<file path="src/rtl/c432_bist_pkg.sv">
// c432 BIST shared definitions: widths, FSM state, LFSR/MISR defaults.
// LFSR taps are 1-based positions in the 36-bit pattern register.
package c432_bist_pkg;

  localparam int PI_W  = 36;
  localparam int PO_W  = 7;
  localparam int SIG_W = 16;

  localparam logic [PI_W-1:0]  LFSR_SEED_DEF = 36'h1;
  localparam logic [SIG_W-1:0] MISR_POLY_DEF = 16'h1021;

  localparam int TAP_A = 36;
  localparam int TAP_B = 25;

  typedef enum logic [1:0] {
    IDLE = 2'd0,
    RUN  = 2'd1,
    DONE = 2'd2
  } state_t;

  function automatic logic [PI_W-1:0] lfsr_step(
    input logic [PI_W-1:0] v
  );
    return {v[PI_W-2:0], v[TAP_A-1] ^ v[TAP_B-1]};
  endfunction

  function automatic logic [SIG_W-1:0] misr_step(
    input logic [SIG_W-1:0] s,
    input logic [PO_W-1:0]  d,
    input logic [SIG_W-1:0] poly
  );
    logic [SIG_W-1:0] fb;
    fb = s[SIG_W-1] ? poly : '0;
    return {s[SIG_W-2:0], 1'b0} ^ fb
         ^ {{(SIG_W-PO_W){1'b0}}, d};
  endfunction

endpackage

</file>
<file path="src/rtl/c432_bist_ctrl_if.sv">
// Test-access side of the c432 BIST controller: run request and status.
// master = test-access logic, slave = BIST controller.
interface c432_bist_ctrl_if #(
  parameter int CNT_W = 36
) ();
  import c432_bist_pkg::*;

  logic             start;
  logic             mode;
  logic [CNT_W-1:0] pat_count;
  logic [SIG_W-1:0] golden_sig;
  logic             abort;
  logic             busy;
  logic             done;
  logic             pass;
  logic [SIG_W-1:0] signature;

  modport master (
    output start, mode, pat_count,
    output golden_sig, abort,
    input  busy, done, pass, signature
  );

  modport slave (
    input  start, mode, pat_count,
    input  golden_sig, abort,
    output busy, done, pass, signature
  );

endinterface

</file>
<file path="src/rtl/bist_misr.sv">
// Multiple-input signature register compacting CUT responses.
// clr has priority over en; din enters the low bits.
module bist_misr #(
  parameter int               SIG_W = 16,
  parameter int               PO_W  = 7,
  parameter logic [SIG_W-1:0] POLY  = 16'h1021
) (
  input  logic             clk,
  input  logic             rst_n,
  input  logic             clr,
  input  logic             en,
  input  logic [PO_W-1:0]  din,
  output logic [SIG_W-1:0] sig
);

  logic [SIG_W-1:0] fb;
  logic [SIG_W-1:0] nxt;

  assign fb  = sig[SIG_W-1] ? POLY : '0;
  assign nxt = {sig[SIG_W-2:0], 1'b0} ^ fb
             ^ {{(SIG_W-PO_W){1'b0}}, din};

  always_ff @(posedge clk or negedge rst_n) begin
    if (!rst_n) begin
      sig <= '0;
    end else if (clr) begin
      sig <= '0;
    end else if (en) begin
      sig <= nxt;
    end
  end

endmodule

</file>
<file path="src/rtl/c432_bist_ctrl.sv">
// BIST controller for c432: pattern generation, run FSM and
// golden-signature compare around a bist_misr compactor.
module c432_bist_ctrl
  import c432_bist_pkg::*;
#(
  parameter int               CNT_W     = 36,
  parameter logic [PI_W-1:0]  LFSR_SEED = LFSR_SEED_DEF,
  parameter logic [SIG_W-1:0] MISR_POLY = MISR_POLY_DEF
) (
  input  logic            clk,
  input  logic            rst_n,
  c432_bist_ctrl_if.slave bus,
  output logic [PI_W-1:0] cut_pi,
  input  logic [PO_W-1:0] cut_po
);

  state_t           state_q;
  state_t           state_d;
  logic [PI_W-1:0]  pi_q;
  logic [CNT_W-1:0] rem_q;
  logic             mode_q;
  logic [SIG_W-1:0] gold_q;
  logic             pass_q;
  logic [SIG_W-1:0] sig;
  logic             accept;
  logic             step;
  logic             last;
  logic             busy;
  logic             done;
  logic             zero_cnt;

  assign zero_cnt = (bus.pat_count == '0);

  always_ff @(posedge clk or negedge rst_n) begin
    if (!rst_n) begin
      state_q <= IDLE;
    end else begin
      state_q <= state_d;
    end
  end

  always_comb begin
    state_d = state_q;
    unique case (state_q)
      RUN: begin
        if (bus.abort) begin
          state_d = IDLE;
        end else if (last) begin
          state_d = DONE;
        end
      end
      default: begin
        if (accept) begin
          state_d = zero_cnt ? DONE : RUN;
        end
      end
    endcase
  end

  // abort suppresses the whole RUN edge, so the MISR keeps its value
  always_comb begin
    accept = 1'b0;
    step   = 1'b0;
    last   = 1'b0;
    busy   = 1'b0;
    done   = 1'b0;
    unique case (1'b1)
      (state_q == RUN): begin
        busy = 1'b1;
        step = !bus.abort;
        last = step && (rem_q == CNT_W'(1));
      end
      (state_q == DONE): begin
        done   = 1'b1;
        accept = bus.start;
      end
      default: begin
        accept = bus.start;
      end
    endcase
  end

  always_ff @(posedge clk or negedge rst_n) begin
    if (!rst_n) begin
      pi_q   <= '0;
      rem_q  <= '0;
      mode_q <= 1'b0;
      gold_q <= '0;
      pass_q <= 1'b0;
    end else if (accept) begin
      pi_q   <= bus.mode ? '0 : LFSR_SEED;
      rem_q  <= bus.pat_count;
      mode_q <= bus.mode;
      gold_q <= bus.golden_sig;
      pass_q <= zero_cnt && (bus.golden_sig == '0);
    end else if (step) begin
      pi_q  <= mode_q ? pi_q + PI_W'(1) : lfsr_step(pi_q);
      rem_q <= rem_q - CNT_W'(1);
      if (last) begin
        pass_q <= (misr_step(sig, cut_po, MISR_POLY) == gold_q);
      end
    end
  end

  bist_misr #(
    .SIG_W (SIG_W),
    .PO_W  (PO_W),
    .POLY  (MISR_POLY)
  ) u_misr (
    .clk   (clk),
    .rst_n (rst_n),
    .clr   (accept),
    .en    (step),
    .din   (cut_po),
    .sig   (sig)
  );

  assign cut_pi        = pi_q;
  assign bus.busy      = busy;
  assign bus.done      = done;
  assign bus.pass      = pass_q;
  assign bus.signature = sig;

endmodule

</file>
<file path="src/flat_wrapper.sv">
// flat-port wrapper written by rule: the top's interface ports become plain ports
module c432_bist_ctrl_flat import c432_bist_pkg::*;
#(
  parameter int               CNT_W     = 36,
  parameter logic [PI_W-1:0]  LFSR_SEED = LFSR_SEED_DEF,
  parameter logic [SIG_W-1:0] MISR_POLY = MISR_POLY_DEF
)
  (clk, rst_n, cut_pi, cut_po, bus_start, bus_mode, bus_pat_count, bus_golden_sig, bus_abort, bus_busy, bus_done, bus_pass, bus_signature);
  c432_bist_ctrl_if #(.CNT_W(CNT_W)) bus_i ();
  input  logic clk;
  input  logic rst_n;
  output logic [PI_W-1:0] cut_pi;
  input  logic [PO_W-1:0] cut_po;
  input wire logic [$bits(bus_i.start)-1:0] bus_start;
  input wire logic [$bits(bus_i.mode)-1:0] bus_mode;
  input wire logic [$bits(bus_i.pat_count)-1:0] bus_pat_count;
  input wire logic [$bits(bus_i.golden_sig)-1:0] bus_golden_sig;
  input wire logic [$bits(bus_i.abort)-1:0] bus_abort;
  output wire logic [$bits(bus_i.busy)-1:0] bus_busy;
  output wire logic [$bits(bus_i.done)-1:0] bus_done;
  output wire logic [$bits(bus_i.pass)-1:0] bus_pass;
  output wire logic [$bits(bus_i.signature)-1:0] bus_signature;
  assign bus_i.start = bus_start;
  assign bus_i.mode = bus_mode;
  assign bus_i.pat_count = bus_pat_count;
  assign bus_i.golden_sig = bus_golden_sig;
  assign bus_i.abort = bus_abort;
  assign bus_busy = bus_i.busy;
  assign bus_done = bus_i.done;
  assign bus_pass = bus_i.pass;
  assign bus_signature = bus_i.signature;
  c432_bist_ctrl #(.CNT_W(CNT_W), .LFSR_SEED(LFSR_SEED), .MISR_POLY(MISR_POLY)) u_core (.clk(clk), .rst_n(rst_n), .bus(bus_i), .cut_pi(cut_pi), .cut_po(cut_po));
endmodule
</file>
<file path="config.mk">
export PLATFORM = ihp-sg13g2
export DESIGN_NAME = c432_bist_ctrl_flat
export DESIGN_NICKNAME = d
export VERILOG_FILES = /design/src/rtl/c432_bist_pkg.sv /design/src/rtl/c432_bist_ctrl_if.sv /design/src/rtl/bist_misr.sv /design/src/rtl/c432_bist_ctrl.sv /design/src/flat_wrapper.sv
export SDC_FILE = /design/constraint.sdc
export NUM_CORES = 1
export LEC_CHECK = 0
export BUFFER_PORTS_ARGS = -buffer_cell sg13g2_buf_2
export CAP_MARGIN = 40
export CORE_MARGIN = 20
export CORE_UTILIZATION = 46
export CTS_BUF_LIST = sg13g2_buf_16
export CTS_CLUSTER_DIAMETER = 30
export CTS_CLUSTER_SIZE = 6
export DETAILED_ROUTE_END_ITERATION = 8
export GPL_ROUTABILITY_DRIVEN = 0
export PLACE_DENSITY = 0.67
export SETUP_SLACK_MARGIN = 0.1
export SYNTH_ARGS = -nofsm -noshare
export SYNTH_HDL_FRONTEND = slang
export SYNTH_HIERARCHICAL = 1
export SYNTH_SLANG_ARGS = --single-unit
</file>
<file path="constraint.sdc">
create_clock -name clk -period 2.4 [get_ports clk]
set_clock_uncertainty 0.2 [all_clocks]
set_input_delay 0.48 -clock clk [delete_from_list [all_inputs] [get_ports clk]]
set_output_delay 0.48 -clock clk [all_outputs]
set_load 0.02 [all_outputs]
</file>
<file path="ihp-sg13g2_excerpts/config.mk">
# From ihp-sg13g2/config.mk (excerpt)
# A value set with ?= is a default, which the design's own settings replace.
export DONT_USE_CELLS += \
sg13g2_lgcp_1 \
sg13g2_sighold \
sg13g2_slgcp_1 \
sg13g2_dfrbp_2
export CORE_MARGIN ?= 17.5
export PLACE_DENSITY ?= 0.65
export MIN_ROUTING_LAYER    ?= Metal2
export MAX_ROUTING_LAYER    ?= Metal5
</file>
<file path="ihp-sg13g2_excerpts/tech.lef">
# From ihp-sg13g2/lef/sg13g2_tech.lef (excerpt)
LAYER Metal1
  TYPE ROUTING ;
  DIRECTION HORIZONTAL ;
  PITCH 0.42 ;
  WIDTH 0.16 ;
END Metal1
LAYER Metal2
  TYPE ROUTING ;
  DIRECTION VERTICAL ;
  PITCH 0.48 ;
  WIDTH 0.20 ;
END Metal2
LAYER Metal3
  TYPE ROUTING ;
  DIRECTION HORIZONTAL ;
  PITCH 0.42 ;
  WIDTH 0.20 ;
END Metal3
LAYER Metal4
  TYPE ROUTING ;
  DIRECTION VERTICAL ;
  PITCH 0.48 ;
  WIDTH 0.20 ;
END Metal4
LAYER Metal5
  TYPE ROUTING ;
  DIRECTION HORIZONTAL ;
  PITCH 0.42 ;
  WIDTH 0.20 ;
END Metal5
# From ihp-sg13g2/lef/sg13g2_stdcell.lef (excerpt)
SITE CoreSite
  CLASS CORE ;
  SIZE 0.48 BY 3.78 ;
END CoreSite
</file>
<file path="ihp-sg13g2_excerpts/setRC.tcl">
# From ihp-sg13g2/setRC.tcl (excerpt)
# kohm/um and pF/um, for estimates until the routed wires are extracted.
set_layer_rc -layer Metal2 -resistance 2.53519E-03 -capacitance 1.69121E-04
set_layer_rc -layer Metal3 -resistance 1.54329E-03 -capacitance 1.82832E-04
set_layer_rc -layer Metal4 -resistance 6.31424E-04 -capacitance 1.66454E-04
set_layer_rc -layer Metal5 -resistance 6.84051E-04 -capacitance 8.57431E-05
set_wire_rc -signal -resistance 2.07259E-03 -capacitance 1.73072E-04
set_wire_rc -clock -resistance 2.48603E-03 -capacitance 1.44812E-04
</file>
<file path="ihp-sg13g2_excerpts/cells.lib">
/* Excerpt of the cell library that the flow read, with its values unchanged. Cells: for some kinds
   of gate, the type with the most instances after synthesis (run 1). It also covers part of the
   worst setup path after layout (run 1). Delay tables are given for some arcs of that path, cut to
   the rows and columns near its slews and loads. Of an arc's conditions, only those that set its
   delay on the path are kept. Everything else is left out. */
/* ihp-sg13g2/lib/sg13g2_stdcell_typ_1p20V_25C.lib */
library (sg13g2_stdcell_typ_1p20V_25C) {
  delay_model : table_lookup;
  capacitive_load_unit (1,pf);
  leakage_power_unit : "1pW";
  time_unit : "1ns";
  voltage_unit : "1V";
  input_threshold_pct_fall : 50;
  input_threshold_pct_rise : 50;
  nom_temperature : 25;
  nom_voltage : 1.2;
  output_threshold_pct_fall : 50;
  output_threshold_pct_rise : 50;
  slew_lower_threshold_pct_fall : 20;
  slew_lower_threshold_pct_rise : 20;
  slew_upper_threshold_pct_fall : 80;
  slew_upper_threshold_pct_rise : 80;
  operating_conditions (sg13g2_stdcell_typ_1p20V_25C) {
    process : 1;
    temperature : 25;
    voltage : 1.2;
  }
  lu_table_template (TIMING_DELAY_7x7ds1) {
    variable_1 : input_net_transition;
    variable_2 : total_output_net_capacitance;
  }
  cell (sg13g2_a21oi_1) {
    area : 9.072;
    cell_leakage_power : 114.477;
    pin (Y) {
      direction : "output";
      function : "!((A1*A2)+B1)";
      max_capacitance : 0.3;
      timing () {
        related_pin : "A2";
        timing_sense : negative_unate;
        timing_type : combinational;
        cell_rise (TIMING_DELAY_7x7ds1) {
          index_1 ("0.0186, 0.0966");
          index_2 ("0.001, 0.0234");
          values ( \
            "0.0549455, 0.186451", \
            "0.0831245, 0.219637" \
          );
        }
      }
    }
    pin (A1) {
      direction : "input";
      capacitance : 0.00301392;
    }
    pin (A2) {
      direction : "input";
      capacitance : 0.00304949;
    }
    pin (B1) {
      direction : "input";
      capacitance : 0.00287829;
    }
  }
  cell (sg13g2_dfrbpq_1) {
    area : 48.9888;
    cell_leakage_power : 510.516;
    pin (Q) {
      direction : "output";
      function : "IQ";
      max_capacitance : 0.3;
      timing () {
        related_pin : "CLK";
        timing_sense : non_unate;
        timing_type : rising_edge;
        cell_fall (TIMING_DELAY_7x7ds1) {
          index_1 ("0.0186, 0.0966, 0.174");
          index_2 ("0.001, 0.0234, 0.039");
          values ( \
            "0.154285, 0.209118, 0.243731", \
            "0.191894, 0.246853, 0.281603", \
            "0.217177, 0.272107, 0.306819" \
          );
        }
      }
    }
    pin (CLK) {
      direction : "input";
      capacitance : 0.00276968;
    }
    pin (D) {
      direction : "input";
      capacitance : 0.00141962;
    }
    pin (RESET_B) {
      direction : "input";
      capacitance : 0.00508666;
    }
    ff (IQ,IQN) {
      clear : "RESET_B'";
      clocked_on : "CLK";
      next_state : "D";
    }
  }
  cell (sg13g2_nand2_1) {
    area : 7.2576;
    cell_leakage_power : 81.2456;
    pin (Y) {
      direction : "output";
      function : "!(A*B)";
      max_capacitance : 0.3;
      timing () {
        related_pin : "B";
        timing_sense : negative_unate;
        timing_type : combinational;
        cell_fall (TIMING_DELAY_7x7ds1) {
          index_1 ("0.174, 0.3294, 0.6408");
          index_2 ("0.001, 0.0234");
          values ( \
            "0.0739712, 0.196359", \
            "0.0923331, 0.247586", \
            "0.116725, 0.327295" \
          );
        }
      }
    }
    pin (A) {
      direction : "input";
      capacitance : 0.00288593;
    }
    pin (B) {
      direction : "input";
      capacitance : 0.00297812;
    }
  }
  cell (sg13g2_nand4_1) {
    area : 10.8864;
    pin (Y) {
      direction : "output";
      function : "!(A*B*C*D)";
      max_capacitance : 0.3;
      timing () {
        related_pin : "D";
        timing_sense : negative_unate;
        timing_type : combinational;
        cell_fall (TIMING_DELAY_7x7ds1) {
          index_1 ("0.174, 0.3294, 0.6408, 1.263");
          index_2 ("0.001, 0.0234, 0.039, 0.0648");
          values ( \
            "0.1265, 0.313436, 0.436884, 0.639755", \
            "0.15249, 0.354015, 0.480567, 0.684932", \
            "0.187634, 0.422377, 0.557601, 0.77073", \
            "0.228723, 0.531543, 0.685669, 0.918641" \
          );
        }
      }
    }
    pin (A) {
      direction : "input";
      capacitance : 0.00287103;
    }
    pin (B) {
      direction : "input";
      capacitance : 0.00301034;
    }
    pin (C) {
      direction : "input";
      capacitance : 0.00302907;
    }
    pin (D) {
      direction : "input";
      capacitance : 0.00299934;
    }
  }
  cell (sg13g2_nor2_1) {
    area : 7.2576;
    cell_leakage_power : 82.9235;
    pin (Y) {
      direction : "output";
      function : "!(A+B)";
      max_capacitance : 0.3;
      timing () {
        related_pin : "A";
        timing_sense : negative_unate;
        timing_type : combinational;
        cell_rise (TIMING_DELAY_7x7ds1) {
          index_1 ("0.0186, 0.0966");
          index_2 ("0.0234, 0.039, 0.0648, 0.108");
          values ( \
            "0.172917, 0.262696, 0.410879, 0.65908", \
            "0.20404, 0.294121, 0.442904, 0.691418" \
          );
        }
      }
    }
    pin (A) {
      direction : "input";
      capacitance : 0.00304068;
    }
    pin (B) {
      direction : "input";
      capacitance : 0.00291906;
    }
  }
  cell (sg13g2_o21ai_1) {
    area : 9.072;
    cell_leakage_power : 126.64;
    pin (Y) {
      direction : "output";
      function : "!((A1+A2)*B1)";
      max_capacitance : 0.3;
    }
    pin (A1) {
      direction : "input";
      capacitance : 0.00337155;
    }
    pin (A2) {
      direction : "input";
      capacitance : 0.0033406;
    }
    pin (B1) {
      direction : "input";
      capacitance : 0.00320963;
    }
  }
  cell (sg13g2_xor2_1) {
    area : 14.5152;
    pin (X) {
      direction : "output";
      function : "(A^B)";
      max_capacitance : 0.3;
      timing () {
        related_pin : "B";
        timing_sense : positive_unate;
        timing_type : combinational;
        when : "!A";
        cell_fall (TIMING_DELAY_7x7ds1) {
          index_1 ("0.0966, 0.174");
          index_2 ("0.001, 0.0234, 0.039");
          values ( \
            "0.112178, 0.174534, 0.210026", \
            "0.133433, 0.197358, 0.233275" \
          );
        }
      }
    }
    pin (A) {
      direction : "input";
      capacitance : 0.00574527;
    }
    pin (B) {
      direction : "input";
      capacitance : 0.00513561;
    }
  }
}
</file>
# The excerpt's cells in the synthesized netlist (run 1)
[synth_cell_usage]
columns = ["cell", "n", "total_area_um2"]
rows = [
  ["dfrbpq_1", 108, 5290.8],
  ["nand2_1", 94, 682.2],
  ["o21ai_1", 79, 716.7],
  ["nor2_1", 41, 297.6],
  ["a21oi_1", 38, 344.7],
  ["nand4_1", 17, 185.1],
  ["xor2_1", 16, 232.2],
  ["types not in the excerpt (30)", 362, 4073.9],
  ["all cells", 755, 11823.2],
]

# Slew, load and delay along the final worst setup path (run 1)
# With extracted wires. A load is pins plus wire; the timer also models wire resistance, so a delay can differ from the table's value at that load.
[layout_path_start]
kind = "register to register"
launch_clock_arrival_ns = 0.2134
[layout_path_arcs]
columns = ["cell", "pins", "edge_in_out", "input_wire_delay_ns", "in_slew_ns", "load_cap_pF", "cell_delay_ns", "t_out_ns"]
rows = [
  ["dfrbpq_1", "CLK->Q", "rise->fall", 0.0000, 0.0254, 0.0286, 0.2239, 0.4373],
  ["nor2_1", "A->Y", "fall->rise", 0.0003, 0.0934, 0.0422, 0.3113, 0.7490],
  ["nand4_1", "D->Y", "rise->fall", 0.0002, 0.3555, 0.0283, 0.3992, 1.1484],
  ["nor4_2", "D->Y", "fall->rise", 0.0008, 0.3454, 0.0398, 0.4051, 1.5542],
  ["nand2_1", "B->Y", "rise->fall", 0.0012, 0.4092, 0.0098, 0.1654, 1.7208],
  ["xor2_1", "B->X", "fall->fall", 0.0001, 0.1134, 0.0054, 0.1292, 1.8501],
  ["a21oi_1", "A2->Y", "fall->rise", 0.0001, 0.0660, 0.0049, 0.0954, 1.9455],
]
[layout_capture]
arrival_ns = 1.9456
t_required_ns = 2.2946
setup_slack_ns = 0.3490

==> results of run 1 <==
placed cells by master, fill, tap and decap left out, types with 16 or more instances in the layout:
master	n
nand2_1	94
mux2_1	20
xnor2_1	28
dfrbpq_1	108
inv_1	40
o21ai_1	79
buf_2	122
nand4_1	17
nor4_1	23
xor2_1	16
nand3_1	42
a21oi_1	38
nor3_1	23
nor2_1	41
buf_1	71
a22oi_1	34
buf_16	17
per-layer routing:
metal	up-vias	global-route usage
Metal4	0	0.00212
Metal5	-	0
Metal2	2831	0.221
Metal3	186	0.138
Metal1	3045	-
cells by family (layout without fill, tap and decap cells):
family	Yosys count	after routing
XOR/XNOR	44	44
multiplexers	20	20
buffers and inverters	96	251
flip-flops	108	108
AO/OA/AOI/OAI	163	163
AND/OR/NAND/NOR	324	324
synthesized netlist by cell type (5+ instances only):
master	count	area share
buf_1	37	0.023
and3_1	8	0.0086
nor3_2	8	0.011
or4_1	8	0.0098
a21oi_1	38	0.029
a21o_1	5	0.0054
a22oi_1	34	0.031
and4_1	7	0.0086
nor2b_1	12	0.0092
xor2_1	16	0.020
nor4_1	23	0.021
o21ai_1	79	0.061
dfrbpq_1	108	0.45
nor2_1	41	0.025
nor2_2	6	0.0055
nor3_1	23	0.018
nand2_1	94	0.058
inv_1	36	0.017
buf_8	9	0.018
mux2_1	20	0.031
buf_2	5	0.0038
nand3_1	42	0.032
xnor2_1	28	0.034
and2_1	8	0.0061
nand3b_1	9	0.0097
buf_4	7	0.0086
nand4_1	17	0.016
registers in the layout (all words and copies together), names as in the netlist:
signal	count
u_core/cut_pi	36
u_core/gold_q	16
u_core/mode_q	1
u_core/rem_q	36
u_core/bus.pass	1
u_core/u_misr/sig	16
u_core/state_q	2
stage by stage:
stage	hold slack (ns)	power [uW]	worst slack, ns	util	instances
2_1_floorplan	0.0746	4620	0.532	-	755
3_3_place_gp	0.0895	5040	0.435	0.516	889
3_5_place_dp	0.0942	5110	0.362	0.516	889
4_1_cts	0.102	6680	0.407	0.548	910
5_1_grt	0.113	6970	0.215	0.548	910
6_report	0.111	6660	0.349	0.548	910
worst min-delay path: stages (launching register included):
cell	delay [ns]
dfrbpq_1	0.18
inv_1	0.04
o21ai_1	0.06
where the power goes:
group          switching [uW]  internal [uW]
registers                 323           3150
logic                     965            671
clock network             518           1030
total                    1810           4850
path summary, 6_finish.rpt:
check	to	slack, ns	cells after the start	from
worst max-delay path	u_core/rem_q[31]$_DFFE_PN0P_	0.35	6	u_core/rem_q[0]$_DFFE_PN0P_
worst min-delay path	u_core/rem_q[34]$_DFFE_PN0P_	0.11	2	u_core/rem_q[34]$_DFFE_PN0P_
worst max register to register	u_core/rem_q[31]$_DFFE_PN0P_	0.35	6	u_core/rem_q[0]$_DFFE_PN0P_
worst min register to register	u_core/rem_q[34]$_DFFE_PN0P_	0.11	2	u_core/rem_q[34]$_DFFE_PN0P_
max in group asynchronous	u_core/u_misr/sig[2]$_DFFE_PN0P_	1.02	4	rst_n
min in group asynchronous	u_core/cut_pi[21]$_DFFE_PN0P_	0.32	1	rst_n
final cells by class:
class | count | area (sq um) | area share
clock buffers | 17 | 771 | 0.0568
clock inverters | 4 | 21.8 | 0.00160
inverters | 37 | 214 | 0.0158
multi-input cells | 551 | 5650 | 0.416
flip-flops and latches | 108 | 5290 | 0.390
repair buffers | 193 | 1620 | 0.120
==> flow_summary.toml, run 1 <==
[status]
outcome = "finished, violations left"
violations = "fanout limit"

[die]
die-area_sq_um = 40100
rows = 41
io_pins = 119
dieWidth_um = 200
start_util = 0.477
core_area_sq_um = 24800
num_tap_cells = 0
die_y_um = 200

[sta]
fin_crit_sh = 0.855
drv_fanout = 1
maxSlewViolCount = 0
hold_viol = 0
tightest_slew_ns = 0.409
fin_setup_tns_ns = 0
fmax_mhz = 488
setup_viol = 0
slew_headroom = 0.837
timing.final.crit_period_ns = 2.05
rsz0062_at_grt = "false"

[clock_network]
cts-root-buf = "buf_16"
postCtsSetupBuffers = 0
numCtsBuffers = 17
cts.sinks = 108
cts_resized = 0
clockBufferDepth = 2
cts_max_level = 4
clk_pin_slew_ns = 0.03
hold_buffers = 0
tritoncts = "built"
clock_latency_ns = 0.22

[drt]
wl_metal4_um = 948
post-route-drc-count = 0
routed_wl_um = 26400
vias_per_cell = 6.66
num_vias = 6062
wl_metal2_um = 13700
drt_iter0_drc = 365
top_layer_used = "Metal4"
metal3_length_um = 11800
postRouteAntennaNets = 0
wire_per_inst_um = 29.0
dr.pass1.iters = 5

[yosys]
synth-xor-area-share = 0.0540
synth_ff_type = "dfrbpq_1"
muxShareOfSynthArea = 0.0307
synth_nets = 819
syn-cell-area_sq_um = 11800
ys_seq_elements = 108
syn_inst = 755
yosys.area_share.simple = 0.258
ys_seq_area_frac = 0.447
ys_warn_count = 5
synth_comb_area_leader = "simple AND/OR/NAND/NOR gates"
synth-compound-area-share = 0.135
syn_area_per_cell_sq_um = 15.7
synth_cell_types = 37

[finish]
fill_cells = 1429
fin_nets = 972
postLayoutCellArea_sq_um = 13600
antennaDiodeCount = 0
final_layout_size_suffix_gt1_frac = 0.181
area_growth_pct = 14.7

[place]
io_buffers = 118
place_hpwl_um = 21000
placed_area_sq_um = 12800

[setup_path]
critPathLaunchType = "register"
slowest_stage = "nor4_2"
critPathArrivalTime_ns = 1.95
crit_fanout = 8
cpPeakStageDelay_ns = 0.41
crit_required_ns = 2.29
crit_buf_inv = 0
path_class = "register to register"
critPathCaptureType = "register"
crit_family = "simple AND/OR/NAND/NOR gates"
crit_chain = "nor2_1 > nand4_1 > nor4_2 > nand2_1 > xor2_1 > a21oi_1"

[global_routing]
grt_overflow_total = 0
antenna_found_initial = 0
grt_pass1_wl_um = 41000
grt_pass1_vias = 6162
grt_max_degree = 17
grt_usage = 0.0882

[power_and_ir_drop]
p_leak_uw = 0.766
p_per_area_nw_per_um2 = 491
vdd_drop_max_v = 0.00675

[flow_run]
drv_cap = 0

[min_path]
min_path_type = "register to register"
Note: power is estimated with default switching activity, not from simulation.
==> run 2, diff against run 1 <==
--- a/config.mk
+++ b/config.mk
@@ -15,6 +15,7 @@
 export DETAILED_ROUTE_END_ITERATION = 8
 export GPL_ROUTABILITY_DRIVEN = 0
 export PLACE_DENSITY = 0.67
+export RECOVER_POWER = 100
 export SETUP_SLACK_MARGIN = 0.1
 export SYNTH_ARGS = -nofsm -noshare
 export SYNTH_HDL_FRONTEND = slang
==> run 2 against run 1 <==
Against the previous run: the flow still finishes with violations (fanout limit); via count increased by 0.15%; total power decreased by 0.68%; cell area decreased by 1.2%; critical endpoint is now u_core/rem_q[16]$_DFFE_PN0P_.
==> flow_summary.toml, run 2 (synthesis gave the netlist of run 1 again) <==
[setup_path]
crit_required_ns = 2.29
critPathLaunchType = "register"
path_class = "register to register"
cpPeakStageDelay_ns = 0.35
crit_start = "u_core/rem_q[0]$_DFFE_PN0P_"
crit_fanout = 7
critPathArrivalTime_ns = 1.95
regToRegStartpoint = "u_core/rem_q[0]$_DFFE_PN0P_"
crit_family = "simple AND/OR/NAND/NOR gates"
critPathCaptureType = "register"
crit_chain = "nor2_1 > nand3_1 > nor4_1 > nand3b_1 > o21ai_1 > nand3b_1"
slowest_stage = "nor4_1"
crit_buf_inv = 0
crit_top_cell = "nand3b_1"

[clock_network]
cts_resized = 0
hold_buffers = 0
postCtsSetupBuffers = 0
numCtsBuffers = 17
cts.sinks = 108
clockBufferDepth = 2
tritoncts = "built"
cts-root-buf = "buf_16"
clock_latency_ns = 0.22
cts_max_level = 4
clk_pin_slew_ns = 0.03

[sta]
slew_headroom = 0.837
fmax_mhz = 487
tightest_slew_ns = 0.409
drv_fanout = 1
maxSlewViolCount = 0
hold_viol = 0
timing.final.crit_period_ns = 2.05
fin_crit_sh = 0.856
setup_viol = 0
fin_setup_tns_ns = 0
rsz0062_at_grt = "false"

[drt]
vias_per_cell = 6.67
num_vias = 6071
drt_iter0_drc = 386
wire_per_inst_um = 29.1
dr.pass1.iters = 5
postRouteAntennaNets = 0
post-route-drc-count = 0
routed_wl_um = 26400

[die]
num_tap_cells = 0
die-area_sq_um = 40100
dieWidth_um = 200
core_area_sq_um = 24800
start_util = 0.477
io_pins = 119
die_y_um = 200
rows = 41

[min_path]
holdCritStartpoint = "u_core/rem_q[34]$_DFFE_PN0P_"
min_path_type = "register to register"

[global_routing]
busiest_layer = "Metal2"
grt_overflow_total = 0
grt_pass1_wl_um = 41000
grt_pass1_vias = 6162
antenna_found_initial = 0
grt_usage = 0.0882
grt_use_metal3 = 0.138
grt_max_degree = 17
grt_util_metal2 = 0.221
use_metal4 = 0.00212

[place]
place_hpwl_um = 21000
io_buffers = 118

[finish]
final_core_util = 0.541
area_growth_pct = 13.3
final_cell_mix = "buf_1 (130), dfrbpq_1 (108), nand2_1 (94)"
final_common_cell = "buf_1"
antennaDiodeCount = 0
final_layout_size_suffix_gt1_frac = 0.108
fin_nets = 972

[power_and_ir_drop]
p_per_area_nw_per_um2 = 493
vdd_drop_max_v = 0.00735
p_leak_uw = 0.768

[status]
violations = "fanout limit"
outcome = "finished, violations left"

[flow_run]
drv_cap = 0
[run 2: cell count changes in the layout (fill, tap and decap cells not counted)]
cell / change
a21oi_1: +2
a21oi_2: -2
buf_1: +59
buf_2: -59
nor3_1: +5
nor3_2: -5
nor4_1: +1
nor4_2: -1
[run 2: final cells by class]
cell class,count,area (sq um)
fillers,1450,11400
inverters,37,214
clock inverters,4,21.8
clock buffers,17,771
flip-flops and latches,108,5290
repair buffers,193,1520
multi-input cells,551,5590
[run 2: final timing paths]
path | endpoint | slack (ns) | cells after the start
worst min-delay path | u_core/rem_q[34]$_DFFE_PN0P_ | 0.11 | 2
min in group asynchronous | u_core/cut_pi[21]$_DFFE_PN0P_ | 0.42 | 1
worst max-delay path | u_core/rem_q[16]$_DFFE_PN0P_ | 0.35 | 6
worst min register to register | u_core/rem_q[34]$_DFFE_PN0P_ | 0.11 | 2
max in group asynchronous | u_core/u_misr/sig[2]$_DFFE_PN0P_ | 0.80 | 4
worst max register to register | u_core/rem_q[16]$_DFFE_PN0P_ | 0.35 | 6
[run 2: layer usage]
| metal | vias to the layer above | wire (um) |
|---|---|---|
| Metal1 | 3044 | - |
| Metal2 | 2802 | 13500 |
| Metal3 | 225 | 11900 |
| Metal4 | 0 | 1050 |
| Metal5 | - | 0 |
[run 2: worst register-to-register path: cells and delay by family (launching register included)]
family | cells | stage delay [ns]
DFF | 1 | 0.22
and+or+nand+nor | 5 | 1.38
AOI/OAI and AO/OA | 1 | 0.14
[run 2: metrics by stage]
step	cells	worst slack (ns)	instance area, sq um	hold slack [ns]	power (uW)
6_report	910	0.346	13400	0.110	6610
5_1_grt	910	0.215	13400	0.113	6920
3_3_place_gp	889	0.435	12800	0.0895	5040
3_5_place_dp	889	0.362	12800	0.0942	5110
2_1_floorplan	755	0.532	11800	0.0746	4620
4_1_cts	910	0.407	13600	0.102	6680
[run 2: power breakdown]
group | total [uW] | switching (uW) | internal [uW]
sequential | 3470 | 321 | 3150
clock | 1540 | 517 | 1030
combinational | 1590 | 954 | 641
total | 6610 | 1790 | 4820
==> run 3, diff against run 2 <==
--- a/config.mk
+++ b/config.mk
@@ -8,15 +8,16 @@
 export BUFFER_PORTS_ARGS = -buffer_cell sg13g2_buf_2
 export CAP_MARGIN = 40
 export CORE_MARGIN = 20
-export CORE_UTILIZATION = 46
+export CORE_UTILIZATION = 58
 export CTS_BUF_LIST = sg13g2_buf_16
 export CTS_CLUSTER_DIAMETER = 30
 export CTS_CLUSTER_SIZE = 6
 export DETAILED_ROUTE_END_ITERATION = 8
 export GPL_ROUTABILITY_DRIVEN = 0
-export PLACE_DENSITY = 0.67
+export PLACE_DENSITY = 0.83
 export RECOVER_POWER = 100
 export SETUP_SLACK_MARGIN = 0.1
+export SKIP_CTS_REPAIR_TIMING = 1
 export SYNTH_ARGS = -nofsm -noshare
 export SYNTH_HDL_FRONTEND = slang
 export SYNTH_HIERARCHICAL = 1
==> run 3 against run 2 <==
Against the previous run: the run still ends with fanout limit unresolved; fmax is 3.2% lower; largest cell class unchanged; die area is 17% lower; combinational power hardly changed; critical path depth stayed put; sequential power hardly changed; critical endpoint is now u_core/rem_q[26]$_DFFE_PN0P_; worst hold slack better by 0.0034 ns; largest power group unchanged; routed wire length is 5.0% lower.
==> flow_summary.toml, run 3 (synthesis gave the netlist of run 1 again) <==
[setup_path]
cpPeakStageDelay_ns = 0.43
crit_fanout = 6
crit_buf_inv = 0
critPathLaunchType = "register"
regToRegStartpoint = "u_core/rem_q[2]$_DFFE_PN0P_"
critPathCaptureType = "register"
r2r_slack_ns = 0.28
path_class = "register to register"
crit_required_ns = 2.28
crit_family = "simple AND/OR/NAND/NOR gates"
r2r-end = "u_core/rem_q[26]$_DFFE_PN0P_"
crit_chain = "nor4_2 > nand4_1 > nor3_1 > nand3b_1 > xor2_1 > o21ai_1"
slowest_stage = "nand4_1"
critPathArrivalTime_ns = 2.00
ff2ff_path_depth = 6

[place]
place_hpwl_um = 19600
io_buffers = 118
placed_area_sq_um = 12800
pre_cts_slack_ns = 0.328

[min_path]
holdCritStartpoint = "u_core/rem_q[34]$_DFFE_PN0P_"
min_path_type = "register to register"
hold_depth = 2
holdPathEnd = "u_core/rem_q[34]$_DFFE_PN0P_"

[finish]
final_core_util = 0.670
final_layout_size_suffix_gt1_frac = 0.105
final_common_cell = "buf_1"
fin_nets = 970
fill_cells = 975
area_growth_pct = 13.0
final_cell_mix = "buf_1 (129), dfrbpq_1 (108), nand2_1 (94)"
antennaDiodeCount = 0
postLayoutCellArea_sq_um = 13400

[die]
start_util = 0.593
die-area_sq_um = 33400
rows = 37
num_tap_cells = 0
core_area_sq_um = 19900
dieWidth_um = 183
io_pins = 119
die_y_um = 183

[sta]
whs_ns = 0.113
hold_viol = 0
slew_headroom = 0.834
fmax_mhz = 471
rsz0062_at_grt = "false"
maxSlewViolCount = 0
timing.final.crit_period_ns = 2.12
tightest_slew_ns = 0.416
drv_fanout = 1
setup_ws_ns = 0.278
setup_viol = 0
fin_setup_tns_ns = 0
fin_crit_sh = 0.884

[power_and_ir_drop]
p_per_area_nw_per_um2 = 494
p_leak_uw = 0.492
vdd_drop_max_v = 0.00757

[global_routing]
grt_overflow_total = 0
antenna_found_initial = 0
grt_pass1_vias = 6040
grt_usage = 0.102
grt_pass1_wl_um = 39900
grt_max_degree = 17

[flow_run]
drv_cap = 0

[status]
outcome = "finished, violations left"
violations = "fanout limit"

[drt]
vias_per_cell = 6.75
post-route-drc-count = 0
postRouteAntennaNets = 0
num_vias = 6125
drt_iter0_drc = 499
routed_wl_um = 25100
wire_per_inst_um = 27.7
dr.pass1.iters = 5

[clock_network]
clk_pin_slew_ns = 0.03
tritoncts = "built"
cts_max_level = 4
clockBufferDepth = 2
numCtsBuffers = 17
cts.sinks = 108
cts-root-buf = "buf_16"
clock_latency_ns = 0.22
-- run 3: cell count changes in the layout (fill, tap and decap cells not counted), sizes merged --
cell,change
buf,-2
-- run 3: worst min-delay path, delay by kind of cell, from the launching register on --
kind                   cells  cell delay, ns
DFF                        1            0.17
AOI/OAI and AO/OA          1            0.06
buffers and inverters      1            0.03
-- run 3: final cells by class --
type,count,area [sq um],area share
multi-input cells,551,5580,0.418
inverters,37,201,0.0151
clock buffers,17,771,0.0577
flip-flops and latches,108,5290,0.396
repair buffers,191,1500,0.112
clock inverters,4,21.8,0.00163
-- run 3: worst max-delay path by stage --
| stage | cells past startpoint | end | slack, ns | startpoint |
|---|---|---|---|---|
| after floorplan | 9 | u_core/cut_pi[34]$_DFFE_PN0P_ | 0.53 | u_core/cut_pi[4]$_DFFE_PN0P_ |
| after global placement | 7 | u_core/rem_q[32]$_DFFE_PN0P_ | 0.46 | bus_abort |
| after detailed placement | 7 | u_core/rem_q[32]$_DFFE_PN0P_ | 0.33 | bus_abort |
| after CTS | 6 | u_core/rem_q[32]$_DFFE_PN0P_ | 0.38 | u_core/rem_q[2]$_DFFE_PN0P_ |
| after global routing | 6 | u_core/rem_q[26]$_DFFE_PN0P_ | 0.14 | u_core/rem_q[0]$_DFFE_PN0P_ |
| final | 6 | u_core/rem_q[26]$_DFFE_PN0P_ | 0.28 | u_core/rem_q[2]$_DFFE_PN0P_ |
-- run 3: stage by stage --
step	total power (uW)	std cells
floorplan	4620	755
global placement	5010	887
detailed placement	5080	887
CTS	6640	908
global route	6870	908
finish	6600	908
-- run 3: routing by layer --
| layer | wire length (um) | global-route usage | part of all wire |
|---|---|---|---|
| Metal5 | 9 | 0 | 0.00036 |
| Metal4 | 1270 | 0.00526 | 0.050 |
| Metal3 | 10800 | 0.149 | 0.43 |
| Metal2 | 13000 | 0.267 | 0.52 |
-- run 3: power by group --
part	switching (uW)	internal, uW	total [uW]
registers	319	3150	3470
clock network	522	1030	1550
logic	938	640	1580
